### src/rtl/vec_cache_diag_wr_sched.sv
// Per-channel write-injection scheduler: round-robin grant among west/north/south writers, then
// locks the east lane until the winner's cmd and full data burst have been forwarded.
module vec_cache_diag_wr_sched #(
   parameter int unsigned CMD_W  = 64,
   parameter int unsigned DATA_W = 128,
   parameter int unsigned BEAT_W = 3
) (
   input  logic                   clk,
   input  logic                   rst_n,
   input  logic [2:0]             req_vld,
   output logic [2:0]             req_rdy,
   input  logic [2:0][CMD_W-1:0]  req_cmd,
   input  logic [2:0][BEAT_W-1:0] req_beats,
   input  logic [2:0]             dat_vld,
   output logic [2:0]             dat_rdy,
   input  logic [2:0][DATA_W-1:0] dat_pld,
   input  logic                   rd_busy,
   output logic                   out_cmd_vld,
   output logic [CMD_W-1:0]       out_cmd_pld,
   output logic                   out_dat_vld,
   output logic [DATA_W-1:0]      out_dat_pld,
   output logic [1:0]             out_dir,
   output logic                   busy
);

   typedef enum logic {StIdle, StData} state_e;

   state_e            state_q, state_d;
   logic [1:0]        ptr_q, ptr_d;
   logic [BEAT_W-1:0] cnt_q, cnt_d;
   logic [2:0]        owner_q, owner_d;
   logic              cmd_vld_q, cmd_vld_d;
   logic [CMD_W-1:0]  cmd_pld_q, cmd_pld_d;
   logic              dat_vld_q, dat_vld_d;
   logic [DATA_W-1:0] dat_pld_q, dat_pld_d;
   logic [1:0]        dir_q, dir_d;

   logic [1:0]        win_idx;
   logic [1:0]        rr_idx;
   logic [2:0]        win_oh;
   logic              grant;
   logic              beat_acc;
   logic [DATA_W-1:0] sel_dat;

   function automatic logic [1:0] dir_code(input logic [1:0] src);
      logic [1:0] code;
      unique case (src)
         2'd0:    code = 2'b00;
         2'd1:    code = 2'b11;
         2'd2:    code = 2'b10;
         default: code = 2'b00;
      endcase
      return code;
   endfunction

   // Scan from the lowest priority upward so the source at ptr_q wins last (highest priority).
   always_comb begin
      win_idx = '0;
      rr_idx  = '0;
      for (int k = 2; k >= 0; k--) begin
         rr_idx = 2'((32'(ptr_q) + 32'(k)) % 32'd3);
         if (req_vld[rr_idx]) begin
            win_idx = rr_idx;
         end
      end
      win_oh = 3'b001 << win_idx;
   end

   // Reset gates the grant so nothing is handshaken while the block is held in reset.
   assign grant   = (state_q == StIdle) && !rd_busy && (|req_vld) && rst_n;
   assign req_rdy = grant ? win_oh : 3'b000;
   assign dat_rdy = (state_q == StData) ? owner_q : 3'b000;
   assign beat_acc = (state_q == StData) && (|(dat_vld & owner_q));

   always_comb begin
      sel_dat = '0;
      for (int i = 0; i < 3; i++) begin
         if (owner_q[i]) begin
            sel_dat = dat_pld[i];
         end
      end
   end

   always_comb begin
      state_d   = state_q;
      ptr_d     = ptr_q;
      cnt_d     = cnt_q;
      owner_d   = owner_q;
      cmd_vld_d = 1'b0;
      cmd_pld_d = cmd_pld_q;
      dat_vld_d = 1'b0;
      dat_pld_d = dat_pld_q;
      dir_d     = dir_q;
      unique case (state_q)
         StIdle: begin
            if (grant) begin
               state_d   = StData;
               ptr_d     = (win_idx == 2'd2) ? 2'd0 : 2'(win_idx + 2'd1);
               cnt_d     = req_beats[win_idx];
               owner_d   = win_oh;
               cmd_vld_d = 1'b1;
               cmd_pld_d = req_cmd[win_idx];
               dir_d     = dir_code(win_idx);
            end
         end
         StData: begin
            if (beat_acc) begin
               dat_vld_d = 1'b1;
               dat_pld_d = sel_dat;
               if (cnt_q == '0) begin
                  state_d = StIdle;
               end else begin
                  cnt_d = cnt_q - 1'b1;
               end
            end
         end
         default: state_d = StIdle;
      endcase
   end

   always_ff @(posedge clk or negedge rst_n) begin
      if (!rst_n) begin
         state_q   <= StIdle;
         ptr_q     <= '0;
         cnt_q     <= '0;
         owner_q   <= '0;
         cmd_vld_q <= 1'b0;
         cmd_pld_q <= '0;
         dat_vld_q <= 1'b0;
         dat_pld_q <= '0;
         dir_q     <= '0;
      end else begin
         state_q   <= state_d;
         ptr_q     <= ptr_d;
         cnt_q     <= cnt_d;
         owner_q   <= owner_d;
         cmd_vld_q <= cmd_vld_d;
         cmd_pld_q <= cmd_pld_d;
         dat_vld_q <= dat_vld_d;
         dat_pld_q <= dat_pld_d;
         dir_q     <= dir_d;
      end
   end

   assign out_cmd_vld = cmd_vld_q;
   assign out_cmd_pld = cmd_pld_q;
   assign out_dat_vld = dat_vld_q;
   assign out_dat_pld = dat_pld_q;
   assign out_dir     = dir_q;
   assign busy        = (state_q == StData);

   a_req_rdy_onehot: assert property (@(posedge clk) disable iff (!rst_n) $onehot0(req_rdy));
   a_dat_rdy_onehot: assert property (@(posedge clk) disable iff (!rst_n) $onehot0(dat_rdy));
   a_no_cmd_dat_overlap: assert property (@(posedge clk) disable iff (!rst_n)
      !(out_cmd_vld && out_dat_vld));

endmodule
### config.mk
export PLATFORM = ihp-sg13g2
export DESIGN_NAME = vec_cache_diag_wr_sched
export DESIGN_NICKNAME = d
export VERILOG_FILES = /design/src/rtl/vec_cache_diag_wr_sched.sv
export SDC_FILE = /design/constraint.sdc
export NUM_CORES = 1
export LEC_CHECK = 0
export BUFFER_PORTS_ARGS = -buffer_cell sg13g2_buf_2
export CAP_MARGIN = 0
export CORE_AREA = 18 18 252 255
export CTS_CLUSTER_DIAMETER = 100
export DETAILED_ROUTE_END_ITERATION = 6
export DIE_AREA = 0 0 270 273
export PLACE_DENSITY = 0.67
export SETUP_SLACK_MARGIN = 0.2
export SLEW_MARGIN = 10
export SYNTH_ARGS = -nofsm -noshare
export SYNTH_HDL_FRONTEND = slang
export SYNTH_SLANG_ARGS = --single-unit
### constraint.sdc
create_clock -name clk -period 3.2 [get_ports clk]
set_clock_uncertainty 0.05 [all_clocks]
set_input_delay 0.48 -clock clk [delete_from_list [all_inputs] [get_ports clk]]
set_output_delay 0.48 -clock clk [all_outputs]
set_load 0.01 [all_outputs]
==> results of run 1 <==
## cell type report
type	count	area, um2
clock buffer	33	1388
clock inverter	3	21.77
fill	3185	25680
inverter	8	45.36
multi-input combinational	1015	8958
sequential	202	9896
timing repair buffer	1013	8798
## flip-flops by register name (all words and copies together), names as in the netlist
signal	count
ptr_q	1
owner_q	1
out_cmd_vld	1
out_dat_vld	1
out_cmd_pld	64
busy	1
cnt_q	3
out_dat_pld	128
out_dir	2
## metal layers
layer / vias up / wire length, um / share of wire / GRT usage
Metal3: 315 / 38540 / 0.50 / 0.2320
Metal1: 6755 / - / - / -
Metal5: - / 39 / 0.00051 / 0.0002801
Metal2: 6275 / 35800 / 0.47 / 0.2852
Metal4: 2 / 2109 / 0.028 / 0.0001771
## synth_stat cells, drive strengths merged
master,instances
a22oi,132
nor2b,3
a21oi,132
buf,128
nor2,138
inv,8
a221oi,1
mux2,8
a21o,4
nor4,2
nor3,3
and2,9
nand2b,63
and3,1
o21ai,320
dfrbpq,202
nand3,2
nand2,196
or3,1
## placed cells by master (no fill, tap or decap), drive strengths merged
master     n
and3       1
a21o       4
a221oi     1
nor3       3
mux2       8
nor4       2
nand3      2
dfrbpq   202
a21oi    132
and2       9
nor2b      3
buf     1046
a22oi    132
nand2    196
o21ai    320
or3        1
nand2b    63
nor2     138
inv       11
## critical path: stages, from the launching register on
cell and delay (ns):
dfrbpq_1 0.18, buf_1 0.17, nand2b_2 0.18, a221oi_1 0.38, and2_1 0.22, buf_2 0.12
## metrics by stage
| stage | std cells | cell area (um2) | utilization | worst slack (ns) |
|---|---|---|---|---|
| after global routing | 2274 | 29110 | 0.5313 | 0.9449 |
| after CTS | 2274 | 29110 | 0.5313 | 1.035 |
| after global placement | 2238 | 27700 | 0.5056 | 0.9095 |
| after floorplan | 1353 | 20340 | - | 1.606 |
| after detailed placement | 2238 | 27700 | 0.5056 | 0.8255 |
| final | 2274 | 29110 | 0.5313 | 1.114 |
## power by group
group	internal (W)	switching [W]
Clock	0.00138	0.000739
Combinational	0.00171	0.00288
Sequential	0.00493	0.000385
Total	0.00803	0.00400
## logic make-up after synthesis
family | Yosys count | synth area share
simple gates | 418 | 0.1578
mux | 8 | 0.007136
compound gates | 589 | 0.2752
flops | 202 | 0.4865
buf+inv | 136 | 0.07333
## worst min-delay path by stage
stage                                start          endpoint  slack, ns  cells after the start
final                      out_cmd_pld[39]   out_cmd_pld[39]       0.23                      2
after floorplan             out_dat_pld[0]    out_dat_pld[0]       0.24                      2
after CTS                 out_dat_pld[122]  out_dat_pld[122]       0.23                      2
after detailed placement  out_dat_pld[122]  out_dat_pld[122]       0.22                      2
after global routing       out_dat_pld[16]   out_dat_pld[16]       0.24                      2
after global placement     out_dat_pld[79]   out_dat_pld[79]       0.22                      2
==> impl_results.md, run 1 <==
- Core ar.: roughly 0.055 mm2
- Synth Instances: approximately 1400
- CP Launch Type: flip-flop
- Area Growth Syn to Fin: 43.07%
- Reg2Reg Depth: 9
- Pwr dens: 413.3 mW/mm2
- Avg Inst Size Synth: approximately 15 um2
- Post-layout nets: roughly 2900
- Clock-pin slew on the worst setup and hold paths: approximately 0.03 ns
- Die Ht: about 270 um
- RePlAce Congestion: about 0.66
- Max-slew violations: 0
- Clock buffer depth: 3
- RSZ-0062 raised after global routing: no
- H-tree levels: 2
- Largest net degree at the start of global routing: 9
- Num Clock Sinks: between 200 and 250
- DR pass1 iterations: 5
- Die area: ~0.074 mm2
- Status: completed
- Die X: 270 um
- Max-cap violations: 0
- Fmax: about 0.48 GHz
- Initial antenna violation count: 0
- Finish-stage setup viols: 0
- # rows: 62
- Syn. warnings: 1
- Post-CTS Setup Bufs: 0
- Global-route wire length before repair: approximately 110000 um
- Later-pin clock latency in the skew report: approximately 0.30 ns
- Netlist cell types: 27
- Total wire length: approximately 76000 um
- Worst Path Required: between 2 and 3 ns
- Ports: 797
- Fin. Hold Viols: 0
- Post-DP HPWL: ~68000 um
- R2r endpoint: out_cmd_pld[28]
- Yosys reg bits: roughly 200
- Register area share after synthesis: 0.4865
- Min cycle time layout: around 2.1 ns
- Iteration-0 DRC Markers: just under 700
- Max-fanout violation count: 0
- Max VDD drop: around 0.0074 V
- Crit Path Max Fanout: 7
- Post-CTS Resized: 0
- Synth area leaders: dfrbpq_1 (49%), o21ai_1 (14%), a22oi_1 (7.0%)
- Initial Utilization: 0.3714
- Cts hold-fix bufs: 0
- Worst Setup EP: req_rdy[1]
- Slew HR: 0.7919
- Share of cells above drive strength 1: 0.3672
- Tap cells: 0
- Vias in the first global route: roughly 14000
- Top cell type's share of synthesized area: 0.4865
- Reg2reg start: out_dir[0]
- Routed length per instance: 33.64 um
- Setup TNS: 0 ns
- Hold WS: ~0.23 ns
- CP endpoint kind: primary output
- Congestion Overflow GR: 0
- Worst slew pin tran: around 0.52 ns
- Clock root buffer: buf_8
- # DRC: 0
- Total CTS buffers: 31
- Post-synth top area cell: dfrbpq_1
- Worst R2R Setup Slack: 1.20 ns
- Design Power: between 0.01 and 0.015 W
- Clock tree from TritonCTS: done
- Vias: 13347
- Vias/cell: slightly below 6
- Worst setup path start: out_dir[0]
- Syn_nets: 1947
- Arrival time at the worst endpoint: 1.56 ns
- Gr usage total: 0.1283
- Hold crit path type: reg2reg
- Critical path type: reg2out
- Final antenna-violating net count: 0
- Area of the mapped netlist: 0.02034 mm2
- Fin crit share: 0.6518
- Leakage power: 1807 nW
- Number of diodes: 0
- Count of input and output buffers: 796
(Power assumes the default switching activity.)
==> inputs of run 2 (changes only) <==
Settings changed: PLACE_DENSITY 0.67 to 0.7.
Clock period 3.2 ns to 1.8 ns, I/O delays scaled along.
==> impl_results.md, run 2 (synthesis results as in run 1) <==
- RSZ-0062 raised after global routing: yes
- Max-slew violations: 0
- H-tree levels: 2
- Area Growth Syn to Fin: 46.37%
- Die Ht: between 200 and 300 um
- Count of input and output buffers: between 700 and 800
- Cts hold-fix bufs: 0
- Die area: about 0.074 mm2
- Total CTS buffers: 31
- Arrival time at the worst endpoint: roughly 1.7 ns
- Max-cap violations: 0
- Hold crit path type: in2reg
- Number of diodes: 0
- Worst slew pin tran: 0.2610 ns
- Status: completed
- Most frequent cells in the layout: buf_2 (827), o21ai_1 (320), buf_1 (222)
- Pwr dens: roughly 740 mW/mm2
- Worst Path Required: slightly below 2 ns
- Post-DP HPWL: about 69000 um
- Clock root buffer: buf_8
- Max VDD drop: 0.009744 V
- Slew HR: 0.8959
- Setup TNS: 0 ns
- Num Clock Sinks: approximately 200
- Setup WS post-layout: 0.2699 ns
- CP Launch Type: flip-flop
- Routed length per instance: 34.15 um
- # rows: just over 60
- Place WS: 0.1378 ns
- Iteration-0 DRC Markers: 793
- Vias in the first global route: roughly 14000
- Critical path type: reg2reg
- Vias/cell: between 5 and 6
- Ports: ~800
- RePlAce Congestion: 0.6326
- Total wire length: between 70000 and 80000 um
- Core ar.: about 0.055 mm2
- Global-route wire length before repair: 109700 um
- Max-fanout violation count: 0
- Crit Path Max Fanout: 8
- Clock buffer depth: 3
- Min cycle time layout: around 1.5 ns
- Post-layout nets: around 2900
- Final antenna-violating net count: 0
- DR pass1 iterations: 6
- Clock-pin slew on the worst setup and hold paths: about 0.030 ns
- Gr usage total: 0.1327
- Clock tree from TritonCTS: done
- Finish-stage setup viols: 0
- Fin. Hold Viols: 0
- Commonest non-fill, non-tap cell in the layout: buf_2
- Share of cells above drive strength 1: 0.3808
- Initial antenna violation count: 0
- Largest net degree at the start of global routing: 10
- Fin crit share: 0.8500
- # DRC: 0
- Fmax: between 0.6 and 0.7 GHz
- Vias: approximately 14000
- Initial Utilization: 0.3714
- CP endpoint kind: flip-flop
- Leakage power: between 1500 and 2000 nW
- Tap cells: 0
- Reg2reg start: out_dir[0]
- Max reg flops: 128
- Worst Hold Launch: dat_pld[375]
- Later-pin clock latency in the skew report: 0.30 ns
- Post-layout util: 0.5436
- Die X: roughly 270 um
- Congestion Overflow GR: 0
- Worst setup path start: out_dir[0]
run 2: power by group:
part / internal [W] / switching, W / total, W
Combinational: 0.00337 / 0.00521 / 0.00858
Sequential: 0.00877 / 0.000674 / 0.00945
Clock: 0.00253 / 0.00135 / 0.00388
Total: 0.0147 / 0.00724 / 0.0219
run 2: timing repair:
action	CTS	global route
setup buffers	2	4
hold endpoints to repair	0	0
resized for setup	5	9
setup endpoints to repair	43	27
pin swaps	1	2
run 2: worst paths after layout:
kind / slack [ns] / end / cells after the start
setup / recovery: 0.27 / out_cmd_pld[16] / 9
hold reg to reg: 0.23 / out_dat_pld[118] / 2
min in group asynchronous: 0.16 / out_dat_pld[119] / 1
hold / removal: 0.13 / out_dat_pld[119] / 3
setup reg to reg: 0.27 / out_cmd_pld[16] / 9
max in group asynchronous: 0.63 / out_dat_pld[6] / 5
run 2: critical path, stage by stage, from the launching register on:
cell and delay [ns]:
dfrbpq_2 0.20, nand2b_2 0.13, and2_1 0.10, a22oi_1 0.11
buf_8 0.11, buf_1 0.12, buf_1 0.17, buf_1 0.20
o21ai_1 0.11, o21ai_1 0.10
run 2: layout make-up:
type | count | area (um2)
timing repair buffer | 1065 | 9437
multi-input combinational | 1015 | 8963
fill | 3180 | 25010
clock buffer | 34 | 1433
inverter | 8 | 45.36
sequential | 202 | 9899
run 2: metrics by stage:
stage / area (um2) / std cells / hold WS, ns / power, W
2_1_floorplan: 20340 / 1353 / 0.2374 / 0.01395
3_5_place_dp: 28250 / 2283 / 0.2257 / 0.01793
5_1_grt: 29780 / 2324 / 0.1059 / 0.02306
6_report: 29780 / 2324 / 0.1319 / 0.02191
4_1_cts: 29720 / 2319 / 0.09809 / 0.02184
3_3_place_gp: 28240 / 2281 / 0.2218 / 0.01772
run 2: routing by layer:
layer | vias to the layer above | wire length (um) | global-route usage
Metal1 | 6855 | - | -
Metal2 | 6565 | 36690 | 0.3007
Metal5 | - | 246 | 0.0009805
Metal4 | 20 | 3005 | 0.0005312
Metal3 | 443 | 39430 | 0.2346
==> inputs of run 3 (changes only) <==
Settings changed: ABC_AREA set to 1, BUFFER_PORTS_ARGS -buffer_cell sg13g2_buf_2 to -buffer_cell sg13g2_buf_1, CAP_MARGIN 0 to not set, CORE_AREA 18 18 252 255 to 18 18 256 259, DIE_AREA 0 0 270 273 to 0 0 274 277, PLACE_DENSITY 0.7 to 0.69.
==> impl_results.md, run 3 <==
- Number of diodes: 0
- Commonest non-fill, non-tap cell in the layout: buf_1
- Congestion Overflow GR: 0
- Initial antenna violation count: 0
- Commonest cells in the synthesized netlist: nand2_1 (270), dfrbpq_1 (202), a22oi_1 (179), o21ai_1 (146), mux2_1 (128)
- Yosys reg bits: 202
- Crit path max-delay family: simple AND/OR/NAND/NOR gates
- Worst R2R Setup Slack: ~0.32 ns
- Iteration-0 DRC Markers: ~1000
- Synth Instances: roughly 1400
- Clock tree from TritonCTS: done
- Total CTS buffers: 31
- DR pass1 iterations: 4
- Place WS: about 0.11 ns
- Finished Cell Area: between 0.02 and 0.03 mm2
- Final antenna-violating net count: 0
- Worst setup path start: ptr_q[0]
- Setup TNS: 0 ns
- Fin. Hold Viols: 0
- Avg Inst Size Synth: between 15 and 20 um2
- CP endpoint kind: primary output
- Area of the multi-input gates: roughly 0.0094 mm2
- Max VDD drop: between 0.01 and 0.015 V
- Hold crit path type: in2reg
- Finish-stage setup viols: 0
- Min cycle time layout: ~1.5 ns
- Levels on crit path: 8
- Later-pin clock latency in the skew report: 0.30 ns
- Pwr dens: between 700 and 800 mW/mm2
- Routed length per instance: 33.25 um
- Most common flop cell mapped by yosys: dfrbpq_1
- Max reg flops: approximately 130
- Core ar.: roughly 0.057 mm2
- Placed Instance Area: roughly 0.027 mm2
- Arrival time at the worst endpoint: 1.19 ns
- Die X: between 200 and 300 um
- # rows: between 60 and 70
- Syn_nets: ~1900
- Most common cell in the netlist: nand2_1
- Largest stage delay, worst path: between 0.2 and 0.25 ns
- Filler cell count: 3317
- Synth area leaders: dfrbpq_1 (47%), mux2_1 (11%), nand2_1 (9.3%)
- Vias: between 10000 and 15000
- Critical path type: reg2out
- Register area share after synthesis: 0.4701
- Switching share of power: 0.3087
- Worst slew pin tran: between 0.2 and 0.3 ns
- Buffers plus inverters on the worst setup path: 3
- Status: completed
- R2r endpoint: out_dat_pld[28]
- Int Power: around 0.015 W
- Max-slew violations: 0
- Fmax: ~0.66 GHz
- RePlAce Congestion: 0.6971
- Num Clock Sinks: about 200
- Vias in the first global route: around 14000
- Post-layout util: 0.5109
- Sequential standard cell area: around 0.0099 mm2
- Largest net degree at the start of global routing: 9
- Worst Setup EP: req_rdy[0]
- Slew HR: 0.8965
- Area of the mapped netlist: 0.02106 mm2
- Tap cells: 0
- Global-route wire length before repair: about 110000 um
- Flop pwr share: 0.441
- Setup WS post-layout: 0.2887 ns
- Fin crit share: 0.8396
- RSZ-0062 raised after global routing: yes
- Reg2reg start: out_dir[0]
- Max-cap violations: 0
- Ports: between 700 and 800
- Post-synth top area cell: dfrbpq_1
- Count of input and output buffers: a little under 800
- Total wire length: about 76000 um
- Slowest stage cell, crit path: dfrbpq_1
- Cts hold-fix bufs: 0
- Max-fanout violation count: 0
- Clock-pin slew on the worst setup and hold paths: about 0.030 ns
- CP Launch Type: flip-flop
- Leakage power: between 1500 and 2000 nW
- Clock power share: 0.176
- Area Growth Syn to Fin: 37.29%
- Combinational group share of total power: 0.384
- Initial Utilization: 0.3721
- Top cell type's share of synthesized area: 0.4701
- Clock buffer depth: 3
- CP cell instances: inv_1 -> nand3_1 -> nand2_2 -> nand2_2 -> nor2_2 -> nand2_1 -> inv_1 -> buf_2
- Die Ht: between 200 and 300 um
- Netlist cell types: 22
- Syn. warnings: 1
- Psw: 0.006790 W
- Post-layout nets: roughly 2900
- Gr usage total: 0.1244
- # DRC: 0
- H-tree levels: 2
- Reg2Reg Depth: 9
- Vias/cell: between 5 and 6
- Post-DP HPWL: between 60000 and 70000 um
- Crit Path Max Fanout: 5
- Design Power: ~0.022 W
- Die area: ~0.076 mm2
- Most frequent cells in the layout: buf_1 (973), nand2_1 (268), dfrbpq_1 (202)
- Clock root buffer: buf_8
- Worst Path Required: 1.48 ns
- Share of cells above drive strength 1: 0.04547
[run 3: cell count changes after synthesis, moves of 47 or more]
| cell | delta |
|---|---|
| mux2_1 | +120 |
| a21oi_1 | -130 |
| nand2_1 | +75 |
| inv_1 | +112 |
| nor2_1 | -124 |
| o21ai_1 | -174 |
| nand3_1 | +76 |
| a22oi_1 | +47 |
[run 3: through the flow]
stage | hold WS [ns] | std cells
5_1_grt | 0.1018 | 2287
4_1_cts | 0.09741 | 2281
2_1_floorplan | 0.2283 | 1352
3_3_place_gp | 0.2275 | 2246
3_5_place_dp | 0.2309 | 2246
6_report | 0.1308 | 2287
[run 3: how the worst min path moves through the flow]
| stage | startpoint | endpoint | slack [ns] | cells after the start |
|---|---|---|---|---|
| final | req_cmd[49] | out_cmd_pld[49] | 0.13 | 3 |
| after global routing | req_cmd[63] | out_cmd_pld[63] | 0.10 | 3 |
| after CTS | req_cmd[36] | out_cmd_pld[36] | 0.1 | 3 |
| after detailed placement | out_cmd_pld[49] | out_cmd_pld[49] | 0.23 | 2 |
| after global placement | out_cmd_pld[57] | out_cmd_pld[57] | 0.23 | 2 |
| after floorplan | cnt_q[2] | cnt_q[2] | 0.23 | 2 |
[run 3: power groups by stage]
stage / clock [W] / sequential, W / combinational [W]
3_5_place_dp: 0 / 0.00974 / 0.00825
3_3_place_gp: 0 / 0.00969 / 0.00815
2_1_floorplan: 0 / 0.00990 / 0.00480
5_1_grt: 0.00407 / 0.00984 / 0.00915
4_1_cts: 0.00390 / 0.00970 / 0.00835
6_report: 0.00387 / 0.00969 / 0.00844
[run 3: cell families after synthesis]
| group | share of synthesized area |
|---|---|
| muxes | 0.1103 |
| buffers and inverters | 0.08542 |
| AOI/OAI and AO/OA | 0.1572 |
| and+or+nand+nor | 0.1769 |
| DFF | 0.4701 |
[run 3: area by class of cell]
| cell class | count | area share |
|---|---|---|
| Sequential cell | 202 | 0.3423 |
| Multi-Input combinational cell | 916 | 0.3243 |
| Timing Repair Buffer | 1013 | 0.2605 |
| Clock buffer | 34 | 0.04959 |
| Inverter | 122 | 0.02335 |
[run 3: metal layers]
metal	GRT usage	wire, um	vias up
Metal5	0.0007158	164	-
Metal4	0.004431	3393	8
Metal3	0.2228	37990	514
Metal2	0.2749	34490	6404
Metal1	-	-	6649
[run 3: worst reg2reg max path, stage delays in order, from the launching register on]
cell and delay, ns:
dfrbpq_1 0.23, inv_1 0.07, nand2_2 0.06, inv_2 0.04
buf_4 0.13, buf_1 0.17, buf_1 0.19, a22oi_1 0.16
o21ai_1 0.14, mux2_1 0.12
[run 3: repair_timing]
action	in CTS	in global routing
hold endpoints to repair	0	0
pin swaps	2	2
cloned	0	0
setup buffers	1	6
setup endpoints to repair	5	86
gates resized for setup	5	19
